`src/rtl/seed_host_sequencer.sv`:
```
// Host-side job sequencer for the SEED128 core: key cycle, text cycle, wait for done, hold result.
// Optional WAIT timeout is enabled by defining SEED_TIMEOUT_EN (adds o_fTimeout).
module seed_host_sequencer #(
    parameter int TIMEOUT_CYC = 64
) (
    input  logic         i_Clk,
    input  logic         i_Rst,
    input  logic         i_fStart,
    input  logic         i_fDec,
    input  logic [127:0] i_Key,
    input  logic [127:0] i_Text,
    output logic         o_fReady,
    output logic [128:0] o_CoreData,
    input  logic [127:0] i_CoreText,
    input  logic         i_CoreDone,
    output logic [127:0] o_Result,
    output logic         o_fValid,
    input  logic         i_fAck,
`ifdef SEED_TIMEOUT_EN
    output logic         o_fTimeout,
`endif
    output logic         o_fBusy,
    output logic [7:0]   o_Latency
);

    typedef enum logic [2:0] {
        IDLE    = 3'd0,
        SENDKEY = 3'd1,
        SENDTXT = 3'd2,
        WAIT    = 3'd3,
        HOLD    = 3'd4
    } state_t;

`ifdef SEED_TIMEOUT_EN
    localparam bit TMO_EN = 1'b1;
`else
    localparam bit TMO_EN = 1'b0;
`endif
    localparam logic [7:0] EXPIRY = 8'(TIMEOUT_CYC - 1);

    state_t        state_q;
    state_t        state_d;
    logic [127:0]  key_q;
    logic [127:0]  text_q;
    logic          dec_q;
    logic [7:0]    wait_cnt_q;
    logic [127:0]  result_q;
    logic [7:0]    latency_q;
    logic          expired;

    function automatic logic [7:0] sat_inc(input logic [7:0] v);
        return (v == 8'hFF) ? v : v + 8'd1;
    endfunction

    // Constant-false when the timeout feature is compiled out, so WAIT waits forever.
    assign expired = TMO_EN && (wait_cnt_q == EXPIRY);

    always_comb begin
        state_d = state_q;
        case (state_q)
            IDLE:    if (i_fStart) state_d = SENDKEY;
            SENDKEY: state_d = SENDTXT;
            SENDTXT: state_d = WAIT;
            WAIT:    if (i_CoreDone || expired) state_d = HOLD;
            HOLD:    if (i_fAck) state_d = IDLE;
            default: state_d = IDLE;
        endcase
    end

    always_comb begin
        o_CoreData = '0;
        case (state_q)
            SENDKEY: o_CoreData = {1'b1, key_q};
            SENDTXT: o_CoreData = {dec_q, text_q};
            default: o_CoreData = '0;
        endcase
    end

    assign o_fReady  = (state_q == IDLE);
    assign o_fBusy   = (state_q != IDLE);
    assign o_fValid  = (state_q == HOLD);
    assign o_Result  = result_q;
    assign o_Latency = latency_q;

    always_ff @(posedge i_Clk or negedge i_Rst) begin
        if (!i_Rst) begin
            state_q    <= IDLE;
            key_q      <= '0;
            text_q     <= '0;
            dec_q      <= 1'b0;
            wait_cnt_q <= '0;
            result_q   <= '0;
            latency_q  <= '0;
        end else begin
            state_q <= state_d;
            if (state_q == IDLE && i_fStart) begin
                key_q  <= i_Key;
                text_q <= i_Text;
                dec_q  <= i_fDec;
            end
            if (state_q == SENDTXT) begin
                wait_cnt_q <= '0;
            end else if (state_q == WAIT) begin
                wait_cnt_q <= sat_inc(wait_cnt_q);
            end
            // Done takes priority over expiry when both land in the same cycle.
            if (state_q == WAIT) begin
                if (i_CoreDone) begin
                    result_q  <= i_CoreText;
                    latency_q <= wait_cnt_q;
                end else if (expired) begin
                    result_q  <= '0;
                    latency_q <= wait_cnt_q;
                end
            end
        end
    end

`ifdef SEED_TIMEOUT_EN
    logic timeout_q;

    always_ff @(posedge i_Clk or negedge i_Rst) begin
        if (!i_Rst) begin
            timeout_q <= 1'b0;
        end else if (state_q == WAIT && !i_CoreDone && expired) begin
            timeout_q <= 1'b1;
        end else if (state_q == HOLD && i_fAck) begin
            timeout_q <= 1'b0;
        end
    end

    assign o_fTimeout = timeout_q;
`else
`endif

endmodule

```
`config.mk`:
```
export PLATFORM = asap7
export DESIGN_NAME = seed_host_sequencer
export DESIGN_NICKNAME = d
export VERILOG_FILES = /design/src/rtl/seed_host_sequencer.sv
export SDC_FILE = /design/constraint.sdc
export NUM_CORES = 1
export LEC_CHECK = 0
export ABC_AREA = 0
export ABC_CLOCK_PERIOD_IN_PS = 190
export CAP_MARGIN = 20
export CORE_UTILIZATION = 55
export CORNER = BC
export CTS_CLUSTER_DIAMETER = 8
export CTS_CLUSTER_SIZE = 14
export DETAILED_ROUTE_END_ITERATION = 8
export DONT_BUFFER_PORTS = 1
export PLACE_DENSITY = 0.84
export SETUP_SLACK_MARGIN = 40.0
export SLEW_MARGIN = 20
export SYNTH_ARGS = -nofsm -noshare
export SYNTH_HDL_FRONTEND = slang
export SYNTH_SLANG_ARGS = --single-unit
export TNS_END_PERCENT = 100
```
`constraint.sdc`:
```
# times in ps, capacitances in fF
create_clock -name i_Clk -period 190 [get_ports i_Clk]
set_input_delay 19 -clock i_Clk [delete_from_list [all_inputs] [get_ports i_Clk]]
set_output_delay 19 -clock i_Clk [all_outputs]
set_load 2 [all_outputs]
```
## Word level (Yosys, flattened, before mapping)

Index checks and enable logic that the tools add are counted.

| operators by class | value |
|---|---|
| muxes and demuxes | 10 |
| add/sub/neg operators | 1 |
| reductions and logical operators | 7 |
| equal/unequal tests | 9 |

Operators by type and width:

| kind | number |
|---|---|
| one-hot mux 129 bit (2 select lines) | 1 |
| 2-to-1 mux 128 bit | 1 |
| 2-to-1 mux 8 bit | 4 |
| one-hot mux 3 bit (5 select lines) | 1 |
| 2-to-1 mux 3 bit | 3 |
| adder 8 x 1 -> 8 bit, second input constant | 1 |
| equality test 8 bit, second input constant | 1 |
| equality test 3 x 2 -> 1 bit, second input constant | 2 |
| != test 2 bit, second input constant | 3 |
| AND reduction 2 bit | 2 |
| equality test 3 x 1 -> 1 bit, second input constant | 1 |
| equality test 3 bit, second input constant | 1 |
| logical NOT 3 bit | 1 |
| AND reduction 3 bit | 1 |
| nonzero test 3 bit | 1 |
| != test 2 x 1 -> 1 bit, second input constant | 1 |
| nonzero test 2 bit | 1 |
| logical AND 1 bit | 1 |

| word-level totals | value |
|---|---|
| word-level logic and storage cells | 34 |
| output and inout port bits | 268 |
| flip-flop bits (word level) | 404 |
| input port bits | 390 |

## Depth between registers and ports, before layout

| logic depth | value |
|---|---|
| depth in word-level cells | 4 |
| mapped depth | 8 |
| depth with buffers taken out | 4 |

## Least setup slack after synthesis

No wires, ideal clock.

| path | value |
|---|---|
| path type | register to output |
| start | reg state_q[2] |
| end | out o_CoreData[105] |
| data arrival time | 169.7 ps |
| path buffers | 4 |
| required time | 171.0 ps |
| slack | 1.3 ps |
| cell stages (with the launch flop) | 8 |
| cell sequence | DFFASRHQNx1 > BUFx3 > INVx2 > OR3x1 > BUFx2 > BUFx3 > BUFx2 > OAI22x1 |

| between the ends | value |
|---|---|
| cells in the longest elaborated chain, start to end | 2 |
| elaborated cells on any way between the ends | 3 |
| classes of those cells | eq/ne (2); mux (1) |

RTL lines:

| element | RTL line | RTL |
|---|---|---|
| start, declared | 41 | `state_t state_q;` |
| start signal, assigned | 95 | `state_q <= state_d;` |
| equality test 3 x 2 -> 1 bit / equality test 3 x 1 -> 1 bit (equally long branches) | 72 | `case (state_q)` |
| one-hot mux 129 bit (2 select lines) * | 72 |  |
| end, declared | 13 | `output logic [128:0] o_CoreData,` |

Mark *: on every way between the ends. The rest lies on a longest branch, timed or not.

## Worst setup path in the final report

| path | value |
|---|---|
| start | reg state_q[0] |
| end | out o_CoreData[24] |

The elaborated chain is that of the path after synthesis.

==> flow_summary.json <==
{
  "outcome": "finished, violations left",
  "violations": "negative hold slack, negative setup slack",
  "first_pass_iters": 5,
  "worst_hold_slack_ps": -25.3,
  "io_pins": 658,
  "die_w_um": 24.0,
  "wl_m4_um": 2550,
  "cpMaxStageDelayCell": "DFFASRHQNx1",
  "max_cap_violations": 0,
  "cts_tree": "done",
  "min_path_type": "in2reg",
  "required_ps": 171,
  "grt_max_degree": 162,
  "wirelength_um": 12300,
  "drv_slew": 0,
  "area_growth_pct": 55.8,
  "final_common_cell": "BUFx2",
  "yosysWarningCount": 1,
  "rsz0062_at_grt": "yes",
  "wl_m2_um": 2610,
  "rr_worst_depth": 10,
  "insertion_delay_ps": 68,
  "drc_errors": 0,
  "die_h_um": 24.0,
  "final_cell_mix": "1,039 x BUFx2, 404 x DFFASRHQNx1, 404 x TIEHIx1",
  "vias": 27900,
  "coreArea_um2": 481,
  "hold_path_depth": 3,
  "root_buffer": "BUFx8",
  "finalSetupTns_ps": -22208,
  "drt_iter0_markers": 1052,
  "fin_worst_skew_ps": 5.37,
  "clock-sinks": 404,
  "initial_core_util_pct": 55.5,
  "diodes": 0,
  "fmax_mhz": 3760,
  "dp_hpwl_um": 5110,
  "avgRoutedWirePerCell_um": 3.62,
  "cts-buffers-inserted": 36,
  "nets": 3617,
  "relSlewSlack_pct": 0.428,
  "gp_congestion": 0.659,
  "fin_crit_sh_pct": 140,
  "ys_types": 29,
  "irDropWorstVdd_v": 0.0316,
  "power.leakage_nw": 228,
  "finalPower_w": 0.0202,
  "hold_viol": 348,
  "clkSlewWorstSetupHoldPaths_ps": 12,
  "worst_setup_path_end_kind": "output port",
  "fp-row-count": 81,
  "tightest_slew_ps": 319,
  "layout-drive-gt1-share_pct": 49.8,
  "top_layer": "M7",
  "track_usage_pct": 18.9,
  "port_buffers": 0,
  "period_needed_ps": 266,
  "worst-setup-path-type": "reg2out",
  "postRouteAntennaNets": 0,
  "htreeDepth": 2,
  "grt_first_pass_wirelength_um": 13400,
  "cp_cell_sequence": "BUFx3 > OR3x4 > BUFx6f > BUFx12f > OAI22x1",
  "seq_area_frac_synth_pct": 57.4,
  "slowest_delay_ps": 49,
  "timing.final.ws_setup_ps": -76.0,
  "path_buf_inv": 3,
  "finalSetupViolCount": 527,
  "grt_pass1_vias": 20600,
  "syn_area_um2": 267,
  "cp.depth": 5,
  "start_kind": "flop",
  "synth_cells": 1640,
  "cp.arrival_ps": 247,
  "powerDensity_nw_per_um2": 48500,
  "m3_length_um": 6060,
  "via_per_inst": 8.21,
  "cts_buffer_depth": 3,
  "overflow": 0,
  "crit_fanout": 6,
  "crit_family": "buffers and inverters",
  "synth-seq-cells": 404,
  "avgSynthCellArea_um2": 0.163,
  "dieArea_um2": 577
}
[Yosys cell counts]
master	instances	area [um2]
AND2x2	132	11.5
AND2x4	1	0.146
AND3x1	1	0.0875
AND3x4	1	0.204
AND4x1	3	0.306
AO21x1	392	34.3
AO22x1	1	0.131
AOI211x1	1	0.175
AOI22x1	1	0.146
BUFx12f	22	5.77
BUFx2	64	4.67
BUFx3	21	1.84
BUFx4f	2	0.233
BUFx6f	13	1.90
DFFASRHQNx1	404	153
INVx1	146	6.39
INVx2	1	0.0583
INVx3	1	0.0729
NAND2x1	13	1.14
NOR2x1	260	22.7
OA211x2	1	0.117
OA21x2	10	1.02
OAI21x1	4	0.467
OAI22x1	129	18.8
OR2x2	2	0.175
OR3x1	6	0.525
OR4x1	5	0.510
OR5x1	2	0.233
TIEHIx1	1	0.0437
[path summary, 6_finish.rpt]
path	to	slack [ps]	from
max in group asynchronous	o_Result[42]$_DFFE_PN0P_	60	i_Rst
hold reg to reg	o_Latency[7]$_DFFE_PN0P_	52	wait_cnt_q[7]$_DFFE_PN0P_
min in group asynchronous	text_q[118]$_DFFE_PN0P_	-4	i_Rst
setup / recovery	o_CoreData[24]	-76	state_q[0]$_DFFE_PN0P_
hold / removal	o_Result[126]$_DFFE_PN0P_	-25	i_CoreText[126]
setup reg to reg	key_q[17]$_DFFE_PN0P_	-52	state_q[0]$_DFFE_PN0P_
[per-stage QoR]
stage	worst slack, ps	hold WS [ps]	util, %	instances	instance area, um2
after detailed placement	-6.68	6.35	60.4	2186	290
after global placement	-3.64	5.82	60.4	2186	290
final	-76.0	-25.3	86.5	3398	416
after floorplan	7.58	2.10	-	2043	290
after global routing	-78.4	-27.5	86.5	3398	416
after CTS	-63.8	-38.2	76.0	2799	365
[flip-flops by register name, summed over array words and instances, names as in the netlist]
| name | cells |
|---|---|
| o_Result | 128 |
| dec_q | 1 |
| state_q | 3 |
| key_q | 128 |
| text_q | 128 |
| wait_cnt_q | 8 |
| o_Latency | 8 |
[timing repair]
action / in CTS / in global routing
setup buffers: 38 / 12
endpoints found under the setup margin: 535 / 564
pin swaps: 54 / 12
endpoints found under the hold margin: 617 / 410
gates cloned: 60 / 17
hold buffers: 468 / 568
[final cells by class]
cell class                 instances  area [um2]
clock buffer                      44        12.3
clock inverter                     3       0.248
fill                            1020        64.8
inverter                         148        6.59
multi-input combinational        969         103
sequential                       404         153
tap                              162        4.72
tie                              404        17.7
timing repair buffer            1264         118
[cell families after synthesis]
kind of cell,share of synthesized area [%]
compound gates,20.7
buf+inv,7.84
flops,57.4
other cells,0.0164
simple gates,14.1
[worst min-delay path, stage by stage]
cell and delay, ps:
BUFx2 10, AND2x2 14, AO21x1 13
[per-layer routing]
metal | GRT usage (%) | up-vias
M1 | - | 8134
M2 | 37.4 | 13900
M3 | 38.9 | 4799
M4 | 9.76 | 998
M5 | 7.68 | 43
M6 | 0.0637 | 2
M7 | 0 | -
[where the power goes]
| part | internal (W) | total [W] | switching (W) |
|---|---|---|---|
| logic | 0.00482 | 0.00996 | 0.00514 |
| clock network | 0.00182 | 0.00313 | 0.00131 |
| registers | 0.00542 | 0.00709 | 0.00168 |
| total | 0.0121 | 0.0202 | 0.00812 |
(Power assumes the default switching activity.)
